===== src/rtl/gb_cpu_sequencer.sv =====
// Game Boy CPU M-cycle/T-cycle sequencer: owns IR + CB prefix, walks the decoded schedule, hard-locks on illegal opcodes.
// Latency: an opcode on mem_rdata is in the IR one clock after the t_cycle==3 edge of a fetch M-cycle (4 clocks per M-cycle).
// Backpressure: stall freezes every counter and all state; a boundary held by stall defers the IR load and instr_done.
module gb_cpu_sequencer #(
    parameter int MAX_M_CYCLES = 6
) (
    input  logic       clk,
    input  logic       rst_n,
    input  logic       stall,
    input  logic [7:0] mem_rdata,
    input  logic [2:0] sched_len,
    input  logic [2:0] sched_cond_m,
    input  logic       cond_true,
    output logic [7:0] ir_opcode,
    output logic       ir_cb_prefix,
    output logic [2:0] m_cycle,
    output logic [1:0] t_cycle,
    output logic       fetch_m,
    output logic       instr_done,
    output logic       locked
);

    typedef enum logic [1:0] {
        ST_EXEC     = 2'd0,
        ST_CB_FETCH = 2'd1,
        ST_LOCKED   = 2'd2
    } state_t;

    localparam logic [2:0] MAX_M = 3'(MAX_M_CYCLES);

    state_t     state_q;
    logic [7:0] ir_q;
    logic       cb_q;
    logic [2:0] m_q;
    logic [1:0] t_q;

    logic [2:0] len_eff;
    logic       last_m;
    logic       boundary;
    logic [1:0] t_d;

    // Opcodes that freeze the real CPU until reset.
    function automatic logic is_hard_lock(input logic [7:0] op);
        case (op)
            8'hD3, 8'hDB, 8'hDD, 8'hE3, 8'hE4, 8'hEB,
            8'hEC, 8'hED, 8'hF4, 8'hFC, 8'hFD: is_hard_lock = 1'b1;
            default:                           is_hard_lock = 1'b0;
        endcase
    endfunction

    // Effective schedule length, last-M-cycle detection and the M-cycle boundary strobe.
    always_comb begin
        if (sched_len == 3'd0) begin
            len_eff = 3'd1;
        end else if (sched_len > MAX_M) begin
            len_eff = MAX_M;
        end else begin
            len_eff = sched_len;
        end
        // ">=" rather than "==" so a schedule that shrinks under us ends the instruction here
        // instead of letting m_cycle run past the schedule.
        last_m   = (m_q >= (len_eff - 3'd1)) | ((m_q == sched_cond_m) & ~cond_true);
        boundary = (t_q == 2'd3) & ~stall;
        t_d      = t_q + 2'd1;
    end

    // Sequencer FSM: counters, instruction register and prefix flag.
    always_ff @(posedge clk or negedge rst_n) begin
        if (!rst_n) begin
            state_q <= ST_EXEC;
            ir_q    <= 8'h00;
            cb_q    <= 1'b0;
            m_q     <= 3'd0;
            t_q     <= 2'd0;
        end else begin
            case (state_q)
                ST_EXEC: begin
                    if (!stall) begin
                        t_q <= t_d;
                    end
                    if (boundary) begin
                        if (last_m) begin
                            m_q  <= 3'd0;
                            ir_q <= mem_rdata;
                            cb_q <= 1'b0;
                            if (mem_rdata == 8'hCB) begin
                                state_q <= ST_CB_FETCH;
                            end else if (is_hard_lock(mem_rdata)) begin
                                state_q <= ST_LOCKED;
                            end
                        end else begin
                            m_q <= m_q + 3'd1;
                        end
                    end
                end
                ST_CB_FETCH: begin
                    // Second opcode byte: never another prefix, never a lock opcode.
                    if (!stall) begin
                        t_q <= t_d;
                    end
                    if (boundary) begin
                        ir_q    <= mem_rdata;
                        cb_q    <= 1'b1;
                        state_q <= ST_EXEC;
                    end
                end
                ST_LOCKED: begin
                    m_q <= 3'd0;
                    t_q <= 2'd0;
                end
                default: begin
                    state_q <= ST_EXEC;
                    m_q     <= 3'd0;
                    t_q     <= 2'd0;
                end
            endcase
        end
    end

    // Output mapping; fetch_m and instr_done follow the live schedule inputs.
    always_comb begin
        ir_opcode    = ir_q;
        ir_cb_prefix = cb_q;
        m_cycle      = m_q;
        t_cycle      = t_q;
        locked       = (state_q == ST_LOCKED);
        fetch_m      = 1'b0;
        instr_done   = 1'b0;
        case (state_q)
            ST_EXEC: begin
                fetch_m    = last_m;
                instr_done = boundary & last_m;
            end
            ST_CB_FETCH: fetch_m = 1'b1;
            default: begin
                fetch_m    = 1'b0;
                instr_done = 1'b0;
            end
        endcase
    end

endmodule


===== config.mk =====
export PLATFORM = ihp-sg13g2
export DESIGN_NAME = gb_cpu_sequencer
export DESIGN_NICKNAME = d
export VERILOG_FILES = /design/src/rtl/gb_cpu_sequencer.sv
export SDC_FILE = /design/constraint.sdc
export NUM_CORES = 1
export LEC_CHECK = 0
export BUFFER_PORTS_ARGS = -buffer_cell sg13g2_buf_2
export CAP_MARGIN = 15
export CORE_UTILIZATION = 35
export CTS_BUF_LIST = sg13g2_buf_8 sg13g2_buf_16
export CTS_CLUSTER_SIZE = 5
export DETAILED_ROUTE_END_ITERATION = 12
export PLACE_DENSITY_LB_ADDON = 0.05
export SETUP_SLACK_MARGIN = 0.15
export SYNTH_ARGS = -nofsm -noshare
export SYNTH_HDL_FRONTEND = slang
export SYNTH_SLANG_ARGS = --single-unit

===== constraint.sdc =====
create_clock -name clk -period 1.5 [get_ports clk]
set_input_delay 0.3 -clock clk [delete_from_list [all_inputs] [get_ports clk]]
set_output_delay 0.3 -clock clk [all_outputs]
set_load 0.02 [all_outputs]

**Yosys cells after proc, flatten, opt, wreduce, memory -nomap -nowiden**

Cells that the tools add are included.
W data, S select, Z words.

- Bits of input ports: 18
- Flip-flop bits (word level): 16
- Output and inout port bits: 17
- Word-level logic and storage cells: 75

- $lt $le $gt $ge: 2
- Muxes and demuxes: 28
- Reduce and logical (&&, ||, !) cells: 8
- Equality and inequality tests: 21
- Add/sub/neg operators: 3
- Bitwise operators: 8

Operators by type and width:

| kind | count |
|---|---|
| $eq A8 B8 Y1 const B | 12 |
| $mux W8 | 3 |
| $pmux W8 S2 | 1 |
| $mux W2 | 7 |
| $mux W3 | 4 |
| $reduce_or A11 Y1 | 1 |
| $mux W1 | 9 |
| $ne A2 B2 Y1 const B | 4 |
| $pmux W2 S3 | 1 |
| $pmux W3 S2 | 1 |
| $reduce_and A5 Y1 | 1 |
| $eq A2 B2 Y1 const B | 2 |
| $not A1 Y1 | 4 |
| $pmux W1 S2 | 2 |
| $reduce_and A4 Y1 | 1 |
| $add A3 B1 Y3 const B | 1 |
| $and A1 B1 Y1 | 3 |
| $eq A3 B3 Y1 | 1 |
| $ge A3 B3 Y1 | 1 |
| $gt A3 B3 Y1 const B | 1 |
| $logic_not A3 Y1 | 1 |
| $ne A3 B3 Y1 const B | 1 |
| $sub A3 B1 Y3 const B | 1 |
| $add A2 B1 Y2 const B | 1 |
| 6 further kinds | 6 |

**Longest topological paths before layout**

Gate-level depths: netlist of the first run.

- Depth after elaboration: 14
- Gate-level depth with buffers: 6
- Mapped depth without buffers: 6

**Worst setup path after synthesis of the first run**

No wires, ideal clock.

- Path kind: input to output
- From: input sched_len[1]
- To: output instr_done
- Stages: 5
- Setup slack: 270 ps
- Data required time: 1200 ps
- Buffers on the path: 0
- Data arrival time: 930 ps
- Path through: nor2b_2 > o21ai_1 > a21o_1 > a21oi_2 > nor3_1

- Longest elaborated chain between the ends: 8
- Elaborated cells on any way between the ends: 9
- Those cells by class: add/sub (1); order compare (2); mux (3); bitwise (2); reduce/logical (1)

RTL lines:

| item | line | RTL |
|---|---|---|
| from (decl) | 11 | `input logic [2:0] sched_len,` |
| $gt A3 B3 Y1 | 55 | `end else if (sched_len > MAX_M) begin` |
| $mux W3 | 55 |  |
| $mux W3 * | 53 | `if (sched_len == 3'd0) begin` |
| $sub A3 B1 Y3 * | 62 | `last_m = (m_q >= (len_eff - 3'd1)) \| ((m_q == sched_cond_m) & ~cond_true);` |
| $ge A3 B3 Y1 * | 62 |  |
| $or A1 B1 Y1 * | 62 |  |
| $and A1 B1 Y1 * | 132 | `instr_done = boundary & last_m;` |
| $mux W1 * | 129 | `case (state_q)` |
| to (decl) | 19 | `output logic instr_done,` |

Mark *: on every way between the ends. The rest lies on a longest branch, timed or not.

**Final worst setup path of the first run**

- From: input sched_len[1]
- To: output fetch_m

- Longest elaborated chain between the ends: 7
- Elaborated cells on any way between the ends: 8
- Those cells by class: add/sub (1); order compare (2); mux (3); bitwise (1); reduce/logical (1)

RTL lines:

| item | line | RTL |
|---|---|---|
| $gt A3 B3 Y1 | 55 |  |
| $mux W3 | 55 |  |
| $mux W3 * | 53 |  |
| $sub A3 B1 Y3 * | 62 |  |
| $ge A3 B3 Y1 * | 62 |  |
| $or A1 B1 Y1 * | 62 |  |
| $pmux W1 S2 * | 129 |  |
| to (decl) | 18 | `output logic fetch_m,` |

Marked as above.

==> impl_metrics.ini, run 1 <==
[run_status]
status = completed

[synthesis]
synth_cell_type_count = 23
yosysTopAreaCell = dfrbpq_1
netlist_area_mm2 = 0.001553
ys_warn_count = 1
yosysSeqAreaShare = 0.5047
synth.avg_cell_area_um2 = 17.26
synth_seq_cells = 16
synth_top_flop_cell = dfrbpq_1
syn_inst = 90
synth.most_common_cell = dfrbpq_1
synth_top_area_frac = 0.5047
syn-num-nets = 108
yosys-top-cells-area = dfrbpq_1 (50%), mux2_1 (9.3%), o21ai_1 (4.1%)
ys_top_cells_by_count = dfrbpq_1 (16), mux2_1 (8), nand2_1 (7), o21ai_1 (7)

[cells_and_area]
multi_input_area_um2 = 729.4
fill_cells = 257
areaGrowthSynthToFinish_pct = 33.76
nets = 156
regArea_um2 = 787.5
drive_above_1_share = 0.3456
antenna_cells = 0
post-route-util = 0.4881

[cts]
clkTransAtPathRegs_ns = 0.02
clockRootBuffer = buf_8
htreeDepth = 2
clk_latency_ns = 0.13
cts_buffers = 5
clock_path_buffers = 2
clock-sinks = 16
cts_tree = built
postCtsHoldBufs = 0

[global_route]
grt_overflow = 0
grt_usage = 0.04390
grt_pass1_wl_mm = 4.917
first_global_vias = 788
antenna_found_initial = 0
grt_max_degree = 9

[placed_design]
gp_congestion = 0.4783
numPortBuffers = 34
dp_slack_ns = 0.1069
place_hpwl_mm = 2.483

[floorplan]
core_area_mm2 = 0.004257
start_util = 0.3649
tap-cell-count = 0
die_area_mm2 = 0.01033
rows = 17
die_h_um = 101.6
die_w_um = 101.6
ioPinCount = 35

[drt]
dr.pass1.iters = 4
routed_wl_mm = 3.000
vias = 752
wl_per_cell_um = 22.06
wl_metal2_mm = 1.670
wl_metal4_um = 38
drtIter0Drc = 37
wl_metal3_mm = 1.291
drt.antenna.violating_nets = 0
drcViolationCount = 0
viasPerCell = 5.529

[power_and_ir_drop]
peakVddDrop_mv = 1.731
leakage_nw = 147.4
power_density_mw_per_mm2 = 469.1

[timing]
skew_ns = 0.002001
drv_fanout = 0
fin_crit_ns = 1.311
setup_slack_ns = 0.1885
worst_pin_slew_ns = 0.2305
setup_tns_ns = 0
drv_slew = 0
max_freq_mhz = 762.5
setup_viol = 0
hold-worst-slack_ns = 0.2955
rsz0062_at_grt = true
max-slew-margin-rel = 0.9081
final_hold_viol_count = 0
post-route-period-util = 0.8743

[setup_path]
start_kind = primary input
critPathKind = primary input to output port
critPathSlowestCell = a21o_1
endpoint_kind = output port
critical_path.max_fanout = 4
crit_required_ns = 1.20
path_cells = buf_16 > nor2b_2 > o21ai_1 > a21o_1 > a21oi_2 > and2_1 > nor2_1 > buf_2
cp.arrival_ns = 1.01
critPathMaxStageDelay_ns = 0.13

[worst_hold_path]
hold_class = flop to flop

[flow_run]
maxCapViolCount = 0
registers in the layout (all words and copies together), names as in the netlist:
name / flops
state_q: 2
m_cycle: 3
t_cycle: 2
ir_opcode: 8
ir_cb_prefix: 1
logic make-up after synthesis:
logic type	count (synthesis)	share of synthesized area
AND/OR/NAND/NOR	39	0.2325
flip-flops	16	0.5047
AO/OA/AOI/OAI	15	0.09696
multiplexers	8	0.09346
buffers and inverters	7	0.02570
XOR/XNOR	5	0.04673
metal layers:
| metal | part of all wire | up-vias | track usage |
|---|---|---|---|
| Metal5 | 0 | - | 0 |
| Metal1 | - | 414 | - |
| Metal2 | 0.56 | 331 | 0.1104 |
| Metal4 | 0.013 | 0 | 0 |
| Metal3 | 0.43 | 7 | 0.07054 |
metrics by stage:
stage               instance area, um2  total power, mW  instances
finish                            2077           0.9746        136
global placement                  1885           0.6171        127
CTS                               2012           0.9777        133
detailed placement                1885           0.6182        127
global route                      2077            1.004        136
floorplan                         1553           0.5906         90
power breakdown:
part           internal [mW]  switching [mW]
Combinational         0.0263          0.0218
Sequential             0.570               0
Clock                  0.245           0.111
Total                  0.841           0.133
timing repair:
action                                  4_1_cts  5_1_grt
endpoints found under the setup margin        2       10
pin swaps                                     1        4
resized for setup                             1        4
setup buffers                                 1        3
critical path, delay by kind of cell:
kind                   cells  cell delay, ns
AOI/OAI and AO/OA          3            0.31
buffers and inverters      2            0.15
and+or+nand+nor            3            0.25
final cells by class:
class,instances,share of cell area
multi-input combinational,67,0.3511
inverter,6,0.01572
timing repair buffer,42,0.1974
clock buffer,5,0.05677
sequential,16,0.3790
final timing paths:
path / from / endpoint / slack [ns] / depth (start not counted)
worst max-delay path: sched_len[1] / fetch_m / 0.19 / 8
worst min-delay path: ir_cb_prefix / ir_cb_prefix / 0.30 / 2
worst max register to register: m_cycle[1] / ir_opcode[4] / 0.29 / 8
worst min register to register: ir_cb_prefix / ir_cb_prefix / 0.30 / 2
max in group asynchronous: rst_n / ir_opcode[6] / 0.87 / 2
min in group asynchronous: rst_n / t_cycle[1] / 0.34 / 1
placed cells by master (no fill, tap or decap), types with 4 or more instances in the layout:
master / count
mux2_1: 8
o21ai_1: 7
nand3_1: 6
nand2b_1: 4
buf_2: 33
nand2_1: 7
dfrbpq_1: 14
buf_1: 7
inv_1: 6
buf_8: 5
nor2_1: 5
xor2_1: 4
nor3_1: 5
a21oi_1: 5
(Power assumes the default switching activity.)
==> run 2, diff against run 1 <==
--- a/config.mk
+++ b/config.mk
@@ -7,6 +7,7 @@
 export LEC_CHECK = 0
 export BUFFER_PORTS_ARGS = -buffer_cell sg13g2_buf_2
 export CAP_MARGIN = 15
+export CORE_ASPECT_RATIO = 1.1
 export CORE_UTILIZATION = 35
 export CTS_BUF_LIST = sg13g2_buf_8 sg13g2_buf_16
 export CTS_CLUSTER_SIZE = 5
==> run 2 against run 1 <==
Count of clock-buffer cells in the layout unchanged. Global-route usage increased by 0.34 points. Maximum frequency decreased by 0.12%. Clock skew decreased by 0.0013 ns. Combinational power increased by 4.4%. Register-to-register slack improved by 0.05 ns. Routed wire length increased by 7.0%. Sequential share of layout area decreased by 0.56 points. Hold slack improved by 0.0091 ns.
==> impl_metrics.ini, run 2 (synthesized netlist as in run 1, its figures left out) <==
[global_route]
grt_usage = 0.04726
grt_max_degree = 9
grt_pass1_wl_mm = 5.018
first_global_vias = 825
grt_overflow = 0
antenna_found_initial = 0

[cells_and_area]
fill_cells = 253
final_common_cell = buf_2
drive_above_1_share = 0.3623
antenna_cells = 0
layout_common_cells = buf_2 (33), dfrbpq_1 (13), buf_1 (9), mux2_1 (8)
largest_register_ffs = 8
final_cell_count_no_fill = 138
areaGrowthSynthToFinish_pct = 36.10
nets = 158

[floorplan]
die_h_um = 104.9
tap-cell-count = 0
start_util = 0.3630
die_area_mm2 = 0.01033
core_area_mm2 = 0.004278
ioPinCount = 35
die_w_um = 98.52
rows = 18

[worst_hold_path]
hold_class = flop to flop

[cts]
clock-sinks = 16
clockRootBuffer = buf_8
clk_latency_ns = 0.14
postCtsHoldBufs = 0
clock_path_buffers = 2
cts_tree = built
clkTransAtPathRegs_ns = 0.02
htreeDepth = 2
cts_buffers = 5

[drt]
drtIter0Drc = 20
wl_per_cell_um = 23.25
routed_wl_mm = 3.209
drcViolationCount = 0
vias = 754
drt.antenna.violating_nets = 0
dr.pass1.iters = 4
viasPerCell = 5.464

[placed_design]
dp_cells = 128
place_hpwl_mm = 2.557
numPortBuffers = 34
gp_congestion = 0.5068

[timing]
drv_slew = 0
final_hold_viol_count = 0
fin_crit_ns = 1.313
rsz0062_at_grt = false
skew_ns = 0.0007471
post-route-period-util = 0.8754
setup_viol = 0
setup_tns_ns = 0
max-slew-margin-rel = 0.9105
worst_pin_slew_ns = 0.2243
max_freq_mhz = 761.6
drv_fanout = 0

[power_and_ir_drop]
power_density_mw_per_mm2 = 464.2
peakVddDrop_mv = 8.603
leakage_nw = 147.9

[setup_path]
critPathSlowestCell = a21oi_2
critical_path.max_fanout = 4
endpoint_kind = output port
cp.arrival_ns = 1.01
path_cells = buf_16 > nor2b_2 > buf_1 > nand3_1 > a21oi_2 > and2_1 > nor2_2 > buf_8
critPathKind = primary input to output port
crit_required_ns = 1.20
start_kind = primary input
critPathMaxStageDelay_ns = 0.13

[flow_run]
maxCapViolCount = 0

[run_status]
status = completed
## run 2: layer usage
metal   wire (um)  share of wire  vias up  GRT usage
Metal4         23         0.0072        0          0
Metal2       1749           0.55      328     0.1134
Metal5          0              0        -          0
Metal1          -              -      418          -
Metal3       1436           0.45        8    0.07935
## run 2: final timing paths
kind | startpoint | to | slack [ns] | cells past startpoint
setup / recovery | sched_len[1] | fetch_m | 0.19 | 8
hold / removal | ir_cb_prefix | ir_cb_prefix | 0.30 | 2
setup reg to reg | t_cycle[0] | ir_opcode[2] | 0.34 | 6
hold reg to reg | ir_cb_prefix | ir_cb_prefix | 0.30 | 2
max in group asynchronous | rst_n | ir_cb_prefix | 0.89 | 2
min in group asynchronous | rst_n | m_cycle[0] | 0.59 | 2
## run 2: critical path, delay by kind of cell
| family | cells | cell delay [ns] |
|---|---|---|
| simple gates | 4 | 0.36 |
| buf+inv | 3 | 0.22 |
| compound gates | 1 | 0.13 |
## run 2: area by class of cell
class                   instances  area (um2)  area share
clock buffers                   5       117.9     0.05579
flip-flops and latches         16       789.3      0.3734
multi-input cells              67       740.3      0.3502
repair buffers                 44       433.6      0.2052
inverters                       6       32.66     0.01545
## run 2: per-stage QoR
stage	power (mW)	util	setup WS (ns)	instance area [um2]	hold WS, ns
2_1_floorplan	0.5906	-	0.2702	1553	0.3054
3_3_place_gp	0.6181	0.4423	0.1754	1892	0.2971
3_5_place_dp	0.6192	0.4423	0.1716	1892	0.3013
4_1_cts	0.9821	0.4703	0.1602	2012	0.3116
5_1_grt	1.007	0.4941	0.1512	2114	0.3271
6_report	0.9812	0.4941	0.1870	2114	0.3046
## run 2: where the power goes
part           internal [mW]  switching, mW
logic                 0.0271         0.0232
registers              0.570              0
clock network          0.245          0.116
total                  0.842          0.139
## run 2: repair_timing
| action | in CTS | in global routing |
|---|---|---|
| pin swaps | 0 | 3 |
| setup buffers | 0 | 5 |
| gates resized for setup | 1 | 7 |
| endpoints found under the setup margin | 2 | 2 |
==> run 3, diff against run 2 <==
--- a/config.mk
+++ b/config.mk
@@ -5,8 +5,7 @@
 export SDC_FILE = /design/constraint.sdc
 export NUM_CORES = 1
 export LEC_CHECK = 0
-export BUFFER_PORTS_ARGS = -buffer_cell sg13g2_buf_2
-export CAP_MARGIN = 15
+export BUFFER_PORTS_ARGS = -buffer_cell sg13g2_buf_1
 export CORE_ASPECT_RATIO = 1.1
 export CORE_UTILIZATION = 35
 export CTS_BUF_LIST = sg13g2_buf_8 sg13g2_buf_16
==> run 3 against run 2 <==
Combinational power decreased by 10%. Clock skew grew 0.00065 ns. First-iteration DRC count rose by 25%. Utilization down 1.9 points. Non-clock buffer count is 3 lower. Routed wire length shrank 4.3%. Die area unchanged. Count of clock-buffer cells in the layout unchanged. Hold slack lost 0.0046 ns. Register-to-register slack got worse by 0.04 ns. Via count unchanged. Sequential share of layout area grew 1.4 points. Critical path type unchanged.
==> impl_metrics.ini, run 3 (synthesized netlist as in run 1, its figures left out) <==
[cts]
cts_buffers = 5
htreeDepth = 2
clock_path_buffers = 2
cts_tree = built
clk_latency_ns = 0.14
clockRootBuffer = buf_8
clkTransAtPathRegs_ns = 0.02
clock-sinks = 16

[global_route]
grt_max_degree = 9
top_usage_layer = Metal2
grt_usage = 0.04653
metal2_usage = 0.1158
grt_pass1_wl_mm = 4.888
globalRoutemetal4Util = 0.0004785
first_global_vias = 818
grt_overflow = 0
antenna_found_initial = 0
metal3_usage = 0.07464

[timing]
hold-worst-slack_ns = 0.3000
setup_viol = 0
setup_slack_ns = 0.2007
rsz0062_at_grt = true
drv_fanout = 0
max_freq_mhz = 769.6
fin_crit_ns = 1.299
drv_slew = 0
max-slew-margin-rel = 0.9074
skew_ns = 0.001395
final_hold_viol_count = 0
worst_pin_slew_ns = 0.2321
post-route-period-util = 0.8662
setup_tns_ns = 0

[drt]
wl_metal3_mm = 1.435
drt.antenna.violating_nets = 0
wl_per_cell_um = 22.75
dr.pass1.iters = 4
wl_metal2_mm = 1.599
viasPerCell = 5.585
routed_wl_mm = 3.071
vias = 754
drtIter0Drc = 25
wl_metal4_um = 36
drcViolationCount = 0

[cells_and_area]
nets = 155
drive_above_1_share = 0.1259
fill_cells = 256
final_cell_count_no_fill = 135
antenna_cells = 0
layout_common_cells = buf_1 (37), dfrbpq_1 (14), mux2_1 (8), nand2_1 (7), o21ai_1 (7)
areaGrowthSynthToFinish_pct = 30.84
largest_register_ffs = 8
final_common_cell = buf_1

[floorplan]
ioPinCount = 35
die_h_um = 104.9
die_area_mm2 = 0.01033
die_w_um = 98.52
start_util = 0.3630
tap-cell-count = 0
rows = 18
core_area_mm2 = 0.004278

[power_and_ir_drop]
power_density_mw_per_mm2 = 478.1
p_total_uw = 971.7
peakVddDrop_mv = 4.278
leakage_nw = 150.7

[run_status]
status = completed

[worst_hold_path]
hold_class = flop to flop
min_to = ir_cb_prefix
hold_path_depth = 2
min_from = ir_cb_prefix

[setup_path]
r2r_end = ir_opcode[4]
endpoint_kind = output port
cp.arrival_ns = 1.00
crit_required_ns = 1.20
start_kind = primary input
ff2ff_path_depth = 7
rrSetupSlack_ns = 0.30
critical_path.max_fanout = 4
critPathKind = primary input to output port
r2r-start = m_cycle[2]

[placed_design]
place_hpwl_mm = 2.543
dp_cells = 128
gp_congestion = 0.4955
numPortBuffers = 34
dp_slack_ns = 0.1437

[flow_run]
maxCapViolCount = 0
==> run 3: cell types whose count changed in the layout (fill, tap and decap cells not counted), sizes merged <==
cell  delta
buf      -3
==> run 3: cell type report <==
class	count	area, um2	area share
repair buffers	41	361.1	0.1777
flip-flops and latches	16	787.5	0.3875
inverters	6	32.66	0.01607
clock buffers	5	117.9	0.05804
multi-input cells	67	733.0	0.3607
==> run 3: how the worst max path moves through the flow <==
stage	startpoint	to	slack, ns
finish	sched_len[1]	fetch_m	0.20
global route	sched_len[1]	fetch_m	0.14
CTS	m_cycle[0]	fetch_m	0.16
detailed placement	sched_len[1]	fetch_m	0.14
global placement	sched_len[1]	fetch_m	0.17
floorplan	sched_len[1]	instr_done	0.27
==> run 3: metal layers <==
metal   part of all wire  up-vias
Metal2              0.52      328
Metal1                 -      416
Metal3              0.47       10
Metal5                 0        -
Metal4             0.012        0
==> run 3: stage by stage <==
step / cell area [um2] / util
2_1_floorplan: 1553 / -
3_3_place_gp: 1836 / 0.4292
3_5_place_dp: 1836 / 0.4292
4_1_cts: 1958 / 0.4576
5_1_grt: 2032 / 0.4750
6_report: 2032 / 0.4750
==> run 3: worst max-delay path: stages <==
cell and delay, ns:
buf_16 0.05, nor2b_2 0.10, o21ai_1 0.08, a21o_1 0.13, a21oi_2 0.10, and2_1 0.12
nor2_2 0.04, buf_8 0.08
==> run 3: where the power goes <==
part | internal [mW] | switching (mW) | total, mW
combinational | 0.0229 | 0.0222 | 0.0451
clock | 0.244 | 0.112 | 0.356
sequential | 0.570 | 0 | 0.570
==> run 3: timing repair <==
action	CTS	global route
hold buffers	0	0
gates resized for setup	2	7
setup endpoints to repair	2	2
setup buffers	0	2
cloned	0	0
pin swaps	1	4
